**src/rtl/color_freq_meter.sv**
```systemverilog
// Colour sensor frequency meter: counts rising edges of the sensor output
// over a fixed gate window and auto-ranges the sensor S0/S1 scaling so the
// published count stays between the low and high thresholds.
module color_freq_meter #(
    parameter int unsigned GATE_CYCLES   = 100000,
    parameter int unsigned SETTLE_CYCLES = 1000,
    parameter logic [15:0] HI_THRESH     = 16'd40000,
    parameter logic [15:0] LO_THRESH     = 16'd400
) (
    input  logic        clk,
    input  logic        reset,
    input  logic        enable,
    input  logic        sensorFreq,
    output logic [1:0]  scale,
    output logic [15:0] freq_count,
    output logic [1:0]  freq_scale,
    output logic        freq_valid,
    output logic        overflow
);

    typedef enum logic [1:0] {
        IDLE    = 2'd0,
        SETTLE  = 2'd1,
        MEASURE = 2'd2,
        EVAL    = 2'd3
    } state_t;

    localparam logic [1:0] SCALE_OFF  = 2'b00;
    localparam logic [1:0] SCALE_2    = 2'b01;
    localparam logic [1:0] SCALE_100  = 2'b11;
    localparam logic [31:0] SETTLE_LAST = 32'(SETTLE_CYCLES - 1);
    localparam logic [31:0] GATE_LAST   = 32'(GATE_CYCLES - 1);

    state_t      state;
    state_t      state_next;
    logic [1:0]  scale_next;
    logic        publish;
    logic        sync1;
    logic        sync2;
    logic        sync3;
    logic        edge_det;
    logic [31:0] settle_cnt;
    logic [31:0] window_cnt;
    logic [15:0] edge_cnt;

    // The third flop only exists to delay sync2 so a rising edge is a single-cycle pulse.
    assign edge_det = sync2 & ~sync3;

    // State register.
    always_ff @(posedge clk) begin
        if (reset) begin
            state <= IDLE;
        end else begin
            state <= state_next;
        end
    end

    // Next-state, auto-ranging decision and publish strobe; enable low overrides everything.
    always_comb begin
        state_next = state;
        scale_next = scale;
        publish    = 1'b0;
        case (state)
            IDLE: begin
                scale_next = SCALE_OFF;
                if (enable) begin
                    state_next = SETTLE;
                    scale_next = SCALE_100;
                end
            end
            SETTLE: begin
                if (settle_cnt == SETTLE_LAST) begin
                    state_next = MEASURE;
                end
            end
            MEASURE: begin
                if (window_cnt == GATE_LAST) begin
                    state_next = EVAL;
                end
            end
            EVAL: begin
                if ((edge_cnt > HI_THRESH) && (scale != SCALE_2)) begin
                    scale_next = scale - 2'd1;
                    state_next = SETTLE;
                end else if ((edge_cnt < LO_THRESH) && (scale != SCALE_100)) begin
                    scale_next = scale + 2'd1;
                    state_next = SETTLE;
                end else begin
                    publish    = 1'b1;
                    state_next = MEASURE;
                end
            end
            default: begin
                state_next = IDLE;
                scale_next = SCALE_OFF;
            end
        endcase
        if (!enable) begin
            state_next = IDLE;
            scale_next = SCALE_OFF;
            publish    = 1'b0;
        end
    end

    // Synchroniser, counters and output registers; counters clear whenever their state is left.
    always_ff @(posedge clk) begin
        if (reset) begin
            sync1      <= 1'b0;
            sync2      <= 1'b0;
            sync3      <= 1'b0;
            settle_cnt <= '0;
            window_cnt <= '0;
            edge_cnt   <= '0;
            scale      <= SCALE_OFF;
            freq_count <= '0;
            freq_scale <= SCALE_100;
            freq_valid <= 1'b0;
            overflow   <= 1'b0;
        end else begin
            sync1      <= sensorFreq;
            sync2      <= sync1;
            sync3      <= sync2;
            scale      <= scale_next;
            freq_valid <= publish;

            if (state == SETTLE && enable) begin
                settle_cnt <= settle_cnt + 32'd1;
            end else begin
                settle_cnt <= '0;
            end

            if (state == MEASURE && enable) begin
                window_cnt <= window_cnt + 32'd1;
                if (edge_det && (edge_cnt != 16'hFFFF)) begin
                    edge_cnt <= edge_cnt + 16'd1;
                end
            end else begin
                window_cnt <= '0;
                edge_cnt   <= '0;
            end

            if (publish) begin
                freq_count <= edge_cnt;
                freq_scale <= scale;
                if ((edge_cnt == 16'hFFFF) && (scale == SCALE_2)) begin
                    overflow <= 1'b1;
                end
            end
        end
    end

endmodule
```
**config.mk**
```make
export PLATFORM = ihp-sg13g2
export DESIGN_NAME = color_freq_meter
export DESIGN_NICKNAME = d
export VERILOG_FILES = /design/src/rtl/color_freq_meter.sv
export SDC_FILE = /design/constraint.sdc
export NUM_CORES = 1
export LEC_CHECK = 0
export ABC_AREA = 1
export BUFFER_PORTS_ARGS = -buffer_cell sg13g2_buf_2
export CAP_MARGIN = 30
export CORE_UTILIZATION = 61
export CTS_CLUSTER_DIAMETER = 100
export DETAILED_ROUTE_END_ITERATION = 16
export PLACE_DENSITY = 0.83
export REMOVE_ABC_BUFFERS = 1
export SLEW_MARGIN = 20
export SYNTH_ARGS = -nofsm -noshare
export SYNTH_HDL_FRONTEND = slang
export SYNTH_SLANG_ARGS = --single-unit
```
**constraint.sdc**
```tcl
create_clock -name clk -period 3.1 [get_ports clk]
set_clock_uncertainty 0.1 [all_clocks]
set_input_delay 0.465 -clock clk [delete_from_list [all_inputs] [get_ports clk]]
set_output_delay 0.465 -clock clk [all_outputs]
set_load 0.005 [all_outputs]
```
* After elaboration in Yosys (flattened, before gate mapping)
Cells that the tools add are included.
** Cells by class
- Add/subtract/negate cells :: 5
- Order comparisons :: 2
- Equal/unequal tests :: 13
- Mux-type cells :: 12
- Bitwise logic cells :: 5
- Reductions and logical operators :: 14
** Operators by type and width (number)
- $add A32 B1 Y32 const B :: 2
- $eq A32 B10 Y1 const B :: 1
- $eq A32 B17 Y1 const B :: 1
- $add A16 B1 Y16 const B :: 1
- $eq A16 B16 Y1 const B :: 1
- $gt A16 B16 Y1 const B :: 1
- $lt A16 B9 Y1 const B :: 1
- $ne A16 B16 Y1 const B :: 1
- $mux W2 :: 6
- $pmux W2 S4 :: 1
- $logic_and A1 B1 Y1 :: 6
- $ne A2 B2 Y1 const B :: 3
- $reduce_and A2 Y1 :: 3
- $reduce_or A2 Y1 :: 3
- $eq A2 B1 Y1 const B :: 2
- $eq A2 B2 Y1 const B :: 2
- $mux W1 :: 4
- $not A1 Y1 :: 4
- $pmux W2 S2 :: 1
- $ne A3 B3 Y1 const B :: 1
- $add A2 B1 Y2 const B :: 1
- $logic_not A2 Y1 :: 1
- $ne A2 B1 Y1 const B :: 1
- $reduce_bool A2 Y1 :: 1
- 2 further kinds :: 2
** Word-level totals
- Bits in registers :: 107
- Input port bits :: 4
- Output and inout bits :: 22
- Word-level logic and storage cells :: 63

* Depth between registers and ports, before layout
Gate-level depths: netlist (run 1).
- Word-level depth :: 7
- Gate-level depth with buffers :: 26

* Least setup slack after synthesis (run 1)
No wires, ideal clock.
- Path kind :: reg2reg
- Start point :: reg window_cnt[0]
- End point :: reg window_cnt[30]
- Arrival time :: 1.928 ns
- Data required time :: 2.879 ns
- Slack :: 0.951 ns
- Stages on the path, launching flop included :: 14
- Path buffers :: 0
- Period minus slack after synthesis :: 2.149 ns
- Cell sequence :: dfrbpq_1 > nand2_2 > nor3_2 > nand4_1 > nor3_2 > nand4_1 > nor3_2 > nand4_1 > nor3_2 > nand4_1 > nor3_2 > nand2_1 > nand2_1 > nor2b_1
** Between the ends
- Longest elaborated chain between the ends :: 1
** Ends and longest elaborated chain
- start: declaration :: RTL line 43 : logic [31:0] window_cnt;
- start signal: assignment :: RTL line 133 : window_cnt <= window_cnt + 32'd1;
- $add A32 B1 Y32 :: RTL line 133
Every way passes these cells.
A chain may end at the register's enable or synchronous reset.

* Worst setup path after layout (run 1)
Same ends and word-level chain as after synthesis.

==> out/metrics.cfg, run 1 <==
[synthesis]
synth_cells = 586
synth.top_cell.area_share_pct = 57.6
synth_most_common_cell = nor2_1
avgSynthCellArea_um2 = 15.5
synth-seq-cells = 107
netlist_area_um2 = 9100
yosysWarningCount = 1
synth_area_leaders = dfrbpq_1, nor2_1, nor3_1
synth_top_area_cell = dfrbpq_1
ys_seq_area_share_pct = 57.6
ys_types = 24
synth_ff_type = dfrbpq_1
yosys-top-cells-count = nor2_1, dfrbpq_1, inv_1, nor3_1, nand2_1

[setup_path]
critPathMaxFanout = 5
cp.arrival_ps = 2810
cp.required_ps = 3210
r2r-start = window_cnt[0]
regToRegEndpoint = window_cnt[30]
critPathLaunchType = flop
reg2regPathDepth = 13
cp-end-kind = flop
rrSetupSlack_ps = 400
criticalPathCategory = reg2reg

[power]
vdd_ir_drop_max_uv = 4900
power_density_nw_per_um2 = 248
p_leak_uw = 0.273

[placement]
dpl.cell_count = 721
port-buffer-count = 25
dp_hpwl_mm = 10.5
gp_congestion = 0.436

[min_path]
min_path_type = reg2reg
min-delay-start = sync1
min_to = sync2
holdPathStages = 1

[timing]
finalHoldViolCount = 0
slew_headroom_pct = 88.5
tightest_slew_ps = 289
setup_viol = 0
drv_fanout = 1
clock.fmax_mhz = 370
rsz0062_at_grt = no
totalNegativeSetupSlack_ps = 0
period_minus_slack_ps = 2700
period_share_pct = 87.2
finalMaxSlewViolations = 0

[floorplanning]
dieHeight_um = 157
core_um2 = 14200
std_cell_rows = 31
pin_count = 26
die_area_um2 = 24700
die_w_um = 157
n_tap_cell = 0
start_util_pct = 64.0

[global_routing]
grt_pass1_wl_mm = 22.4
grt_max_degree = 17
grt-ovfl-total = 0
grt_pass1_vias = 3984
antenna_found_initial = 0
grt_usage_pct = 7.67

[routing]
drt-vias-per-instance = 5.39
wl_mm = 13.3
vias = 4004
avgRoutedWirePerCell_um = 17.9
antenna_left = 0
drt_iter0_drc = 209
drcViolationCount = 0
first_pass_iters = 4

[cts]
path_clk_slew_ps = 40
root_buffer = buf_4
post-cts-setup-buffers = 0
tritoncts = done
cts_num_sinks = 107
cts_inserted_buffers = 17
cts_resized = 0
cts_buffer_depth = 2
worstSkewPairLatency_ps = 340
cts_hold_buf = 0
htree_levels = 4

[run_status]
violations = max-fanout violations
status = complete, but fails checks

[cells_and_area]
diodes = 0
synthToLayoutAreaGrowth_pct = 15.9
drive_gt1_share_pct = 7.27
nets = 744
stdcell_count = 743

[job]
maxCapViolCount = 0

[how the worst max path moves through the flow]
stage / to / slack (ps) / cells past startpoint / from
final: window_cnt[30] / 400 / 13 / window_cnt[0]
after global routing: window_cnt[30] / 120 / 13 / window_cnt[0]
after CTS: window_cnt[30] / 440 / 13 / window_cnt[0]
after detailed placement: window_cnt[30] / 480 / 13 / window_cnt[0]
after global placement: window_cnt[30] / 600 / 13 / window_cnt[0]
after floorplan: window_cnt[26] / 950 / 13 / window_cnt[0]
[final cells by class]
type                       count  area (um^2)
clock inverter                 5         27.2
timing repair buffer          43          357
inverter                      90          490
fill                         659         3680
multi-input combinational    374         3260
clock buffer                  17          392
tie                          107          777
sequential                   107         5240
[registers in the layout, summed over array words and instances (netlist names)]
register	flops
state	2
settle_cnt	32
freq_count	16
sync2	1
overflow	1
edge_cnt	16
scale	2
sync1	1
window_cnt	32
freq_scale	2
freq_valid	1
sync3	1
[metrics by stage]
stage	worst slack [ps]	hold WS, ps	utilization [%]	total power, uW	area [um^2]
3_3_place_gp	596	148	71.2	1920	10100
5_1_grt	119	156	74.1	2690	10500
4_1_cts	435	164	74.1	2640	10500
6_report	397	162	74.1	2620	10500
3_5_place_dp	481	151	71.2	1930	10100
2_1_floorplan	946	143	-	1920	9770
[layout by cell type (no fill, tap or decap), drive strengths merged]
master / instances
tiehi: 107
a21o: 1
nor3: 74
nor2b: 15
buf: 60
nor2: 113
xnor2: 4
and2: 5
nand2: 51
xor2: 1
o21ai: 35
a21oi: 29
nand2b: 1
nand4: 17
inv: 95
and3: 4
dfrbpq: 107
nand3: 11
nor4: 11
a22oi: 2
[critical path, cell delays in order (launching register included)]
cell and delay [ps]:
dfrbpq_1 200, nand2_2 70, nor3_2 130, nand4_1 210, nor3_2 210, nand4_1 310, nor3_2 190, nand4_1 230
nor3_2 160, nand4_1 280, nor3_2 220, nand2_1 120, nand2_1 50, nor2b_1 100
[layer usage]
| layer | global-route usage [%] | wire length (um) |
|---|---|---|
| Metal2 | 20.5 | 7470 |
| Metal4 | 0.0924 | 442 |
| Metal5 | 0 | 0 |
| Metal3 | 11.1 | 5360 |
[kinds of logic after synthesis]
kind of cell | Yosys count | synth area share [%]
buffers and inverters | 104 | 6.50
AO/OA/AOI/OAI | 67 | 6.75
other | 1 | 0.0797
flip-flops | 107 | 57.6
XOR/XNOR | 5 | 0.797
AND/OR/NAND/NOR | 302 | 28.3
[power breakdown]
group / switching (uW) / internal [uW]
Clock: 319 / 394
Combinational: 30.3 / 7.61
Sequential: 2.37 / 1870
Total: 352 / 2270
No activity file was read; power rests on OpenSTA's default activity.
==> inputs of run 2 (changes only) <==
- CORE_ASPECT_RATIO: not set -> 1.1
==> run 2 against run 1 <==
Net effect: the flow still finishes with violations (max-fanout violations); critical endpoint is now window_cnt[26]; routed wire length rose by 1.7%; non-clock buffer count fell by 2; largest power group unchanged; sequential cell count did not move; critical path type unchanged.
==> out/metrics.cfg, run 2 (same netlist as run 1, synthesis figures left out) <==
[floorplanning]
die_area_um2 = 24700
start_util_pct = 62.8
std_cell_rows = 33
pin_count = 26
die_w_um = 151
core_um2 = 14500
n_tap_cell = 0
dieHeight_um = 163

[global_routing]
grt_pass1_vias = 3937
grt-ovfl-total = 0
grt_pass1_wl_mm = 22.7
grt_max_degree = 17
grt_usage_pct = 7.74
antenna_found_initial = 0

[cells_and_area]
diodes = 0
drive_gt1_share_pct = 7.29
seq_area_um2 = 5240
nFillCells = 661
final_cell_mix = nor2_1, dfrbpq_1, tiehi
synthToLayoutAreaGrowth_pct = 15.7
nets = 742
final_common_cell = nor2_1
stdcell_count = 741
largest_registers = settle_cnt (32), window_cnt (32)
multi_input_area_um2 = 3260

[routing]
avgRoutedWirePerCell_um = 18.2
antenna_left = 0
first_pass_iters = 4
vias = 4034
drcViolationCount = 0
wl_mm = 13.5
drt-vias-per-instance = 5.44
drt_iter0_drc = 260

[setup_path]
cp.required_ps = 3190
critPathLaunchType = flop
critPathMaxFanout = 5
criticalPathCategory = reg2reg
cp-end-kind = flop
cp.arrival_ps = 2730
r2r-start = window_cnt[0]
startpoint = window_cnt[0]

[timing]
setup_viol = 0
fin_ws_ps = 467
finalHoldViolCount = 0
rsz0062_at_grt = no
period_minus_slack_ps = 2630
totalNegativeSetupSlack_ps = 0
drv_fanout = 1
finalMaxSlewViolations = 0
clock.fmax_mhz = 380
slew_headroom_pct = 88.8
period_share_pct = 84.9
hold_slack_ps = 159
tightest_slew_ps = 281

[run_status]
violations = max-fanout violations
status = complete, but fails checks

[cts]
htree_levels = 4
worstSkewPairLatency_ps = 340
cts_resized = 0
cts_hold_buf = 0
path_clk_slew_ps = 40
tritoncts = done
root_buffer = buf_4
post-cts-setup-buffers = 0
cts_num_sinks = 107
cts_inserted_buffers = 17
cts_buffer_depth = 2

[placement]
dp_hpwl_mm = 10.6
gp_congestion = 0.471
dpl.cell_count = 719
port-buffer-count = 25
post-place-ws_ps = 520

[job]
maxCapViolCount = 0

[min_path]
min-delay-start = sync1
min_path_type = reg2reg

[power]
power_density_nw_per_um2 = 248
p_leak_uw = 0.292
vdd_ir_drop_max_uv = 4960

[run 2: final timing paths]
path	cells after the start	slack, ps	to
worst max-delay path	13	470	window_cnt[26]
worst min-delay path	1	160	sync2
worst max register to register	13	470	window_cnt[26]
worst min register to register	1	160	sync2
[run 2: cell type report]
type / instances / area share (%)
multi-input combinational: 374 / 31.0
timing repair buffer: 41 / 3.26
clock inverter: 5 / 0.258
clock buffer: 17 / 3.72
inverter: 90 / 4.65
sequential: 107 / 49.8
tie: 107 / 7.37
[run 2: layer usage]
| metal | GRT usage (%) | up-vias | wire, um |
|---|---|---|---|
| Metal5 | 0 | - | 0 |
| Metal4 | 0.246 | 0 | 617 |
| Metal2 | 22.6 | 1739 | 7810 |
| Metal3 | 9.96 | 102 | 5080 |
| Metal1 | - | 2193 | - |
[run 2: power by group]
part,total [uW],switching (uW),internal [uW]
Sequential,1870,2.69,1870
Clock,708,314,394
Combinational,38.1,30.7,7.37
[run 2: through the flow]
step | area [um^2] | total power, uW | util [%]
global route | 10500 | 2680 | 72.7
detailed placement | 10100 | 1930 | 69.8
finish | 10500 | 2620 | 72.7
CTS | 10500 | 2630 | 72.7
global placement | 10100 | 1920 | 69.8
floorplan | 9770 | 1920 | -
[run 2: worst max-delay path, cell delays in order (launching register included)]
cell	delay, ps
dfrbpq_1	210
nand2_2	70
nor3_2	130
nand4_1	210
nor3_2	190
nand4_1	270
nor3_2	180
nand4_1	210
nor3_2	170
nand4_1	290
nor2b_1	170
and2_1	140
nor2_1	40
nor3_1	110
==> inputs of run 3 (changes only) <==
- CORE_UTILIZATION: 61 -> 60
- PLACE_DENSITY: 0.83 -> 0.82
- clock period: 3.1 -> 2.5 ns (I/O delays scaled with it)
==> run 3 against run 2 <==
Net effect: the flow still finishes with violations (max-fanout violations); count of clock-buffer cells in the layout unchanged; largest cell class unchanged; critical endpoint is now settle_cnt[30]; first-iteration DRC count grew 1.2%; global-route usage down 0.17 points; utilization rose by 1.3 points; highest routed layer unchanged.
==> out/metrics.cfg, run 3 (same netlist as run 1, synthesis figures left out) <==
[setup_path]
critPathMaxStageDelay_ps = 200
cp-end-kind = flop
reg2regPathDepth = 18
cp.arrival_ps = 2510
critPathMaxFanout = 4
r2r-start = settle_cnt[0]
cp.required_ps = 2620
critPathMostFrequentCell = nand2_1
slowest_stage = dfrbpq_1
path_cells = nand2_1, nor2b_2, nand2_2, nor2b_2, nand2_1, nor2_2, nand2_2, nor2_2, nand4_1, nor3_2, nand4_1, nor3_2, nand3_1, nor2_2, nand3_1, nand2_1, nand2_1, nor2_1
criticalPathCategory = reg2reg
regToRegEndpoint = settle_cnt[30]
rrSetupSlack_ps = 100
critPathLaunchType = flop

[routing]
drt_iter0_drc = 263
first_pass_iters = 4
drt-vias-per-instance = 5.38
routedLengthmetal2_mm = 7.82
drcViolationCount = 0
avgRoutedWirePerCell_um = 17.5
antenna_left = 0
wl_metal3_mm = 5.13
vias = 4150
wl_metal4_um = 572
wl_mm = 13.5

[cells_and_area]
nFillCells = 624
final_common_cell = nor2_1
final_core_util_pct = 74.0
largest_registers = settle_cnt (32), window_cnt (32)
diodes = 0
synthToLayoutAreaGrowth_pct = 18.8
nets = 773
final_cell_mix = nor2_1, tiehi, dfrbpq_1
stdcell_count = 772
drive_gt1_share_pct = 8.94

[placement]
port-buffer-count = 25
dp_hpwl_mm = 10.2
dpl.cell_count = 722
gp_congestion = 0.471

[min_path]
min-delay-start = sensorFreq
holdPathStages = 2
min_path_type = in2reg
min_to = sync1

[floorplanning]
std_cell_rows = 33
dieHeight_um = 164
die_area_um2 = 25000
core_um2 = 14600
start_util_pct = 62.3
n_tap_cell = 0
die_w_um = 152
pin_count = 26

[cts]
path_clk_slew_ps = 40
cts_num_sinks = 107
worstSkewPairLatency_ps = 340
cts_buffer_depth = 2
cts_inserted_buffers = 17
tritoncts = done
htree_levels = 4
root_buffer = buf_4

[run_status]
status = complete, but fails checks
violations = max-fanout violations

[global_routing]
antenna_found_initial = 0
grt-ovfl-total = 0
grt_max_degree = 17
grt_usage_pct = 7.57
grt_pass1_wl_mm = 22.2
grt_pass1_vias = 3928

[timing]
period_minus_slack_ps = 2400
tightest_slew_ps = 248
clock.fmax_mhz = 417
finalMaxSlewViolations = 0
drv_fanout = 1
period_share_pct = 95.9
setup_viol = 0
slew_headroom_pct = 90.1
finalHoldViolCount = 0

[power]
power_density_nw_per_um2 = 300
p_leak_uw = 0.292
vdd_ir_drop_max_uv = 4820

[job]
maxCapViolCount = 0

-- run 3: changes by cell type in the layout (fill, tap and decap cells not counted), moves of 2 or more --
cell     previous run  this run
buf_1              16        44
buf_2              25        27
nand2_1            50        43
nand2_2             1         8
nor2_1            111       108
nor2_2              2         5
-- run 3: worst max-delay path by stage --
stage,start,to,slack [ps],cells after the start
after global placement,window_cnt[0],window_cnt[26],80,13
after global routing,settle_cnt[0],settle_cnt[30],-90,18
after floorplan,window_cnt[0],window_cnt[26],350,13
after CTS,window_cnt[0],window_cnt[30],20,14
after detailed placement,window_cnt[0],window_cnt[30],-40,13
final,settle_cnt[0],settle_cnt[30],100,18
-- run 3: report_power, final --
| part | switching [uW] | internal [uW] |
|---|---|---|
| Clock | 389 | 489 |
| Sequential | 3.10 | 2310 |
| Combinational | 38.1 | 10.3 |
| Total | 430 | 2810 |
-- run 3: timing repair --
action / CTS / global route
hold buffers: 0 / 0
gates resized for setup: 0 / 13
setup buffers: 2 / 26
pin swaps: 1 / 16
endpoints found under the setup margin: 3 / 29
-- run 3: final cells by class --
type | instances | area (um^2) | share of cell area (%)
tie cells | 107 | 777 | 7.18
flip-flops and latches | 107 | 5240 | 48.5
inverters | 90 | 490 | 4.53
clock inverters | 5 | 27.2 | 0.252
repair buffers | 72 | 579 | 5.35
clock buffers | 17 | 392 | 3.62
multi-input cells | 374 | 3310 | 30.6
-- run 3: per-layer routing --
metal | global-route usage (%) | share of wire, %
Metal3 | 9.91 | 38
Metal4 | 0.0753 | 4.2
Metal2 | 22.0 | 58
Metal5 | 0 | 0
-- run 3: per-stage QoR --
step / hold slack, ps / setup TNS (ps) / setup slack (ps) / area (um^2) / power (uW)
2_1_floorplan: 143 / 0 / 346 / 9770 / 2380
3_3_place_gp: 149 / 0 / 79.6 / 10100 / 2390
3_5_place_dp: 155 / -48.0 / -42.6 / 10100 / 2390
4_1_cts: 70.1 / 0 / 21.9 / 10600 / 3270
5_1_grt: 51.8 / -238 / -92.5 / 10800 / 3340
6_report: 86.3 / 0 / 103 / 10800 / 3240
-- run 3: worst max-delay path: cells and delay by family (launching register included) --
| kind | cells | cell delay, ps |
|---|---|---|
| and+or+nand+nor | 18 | 1970 |
| DFF | 1 | 200 |
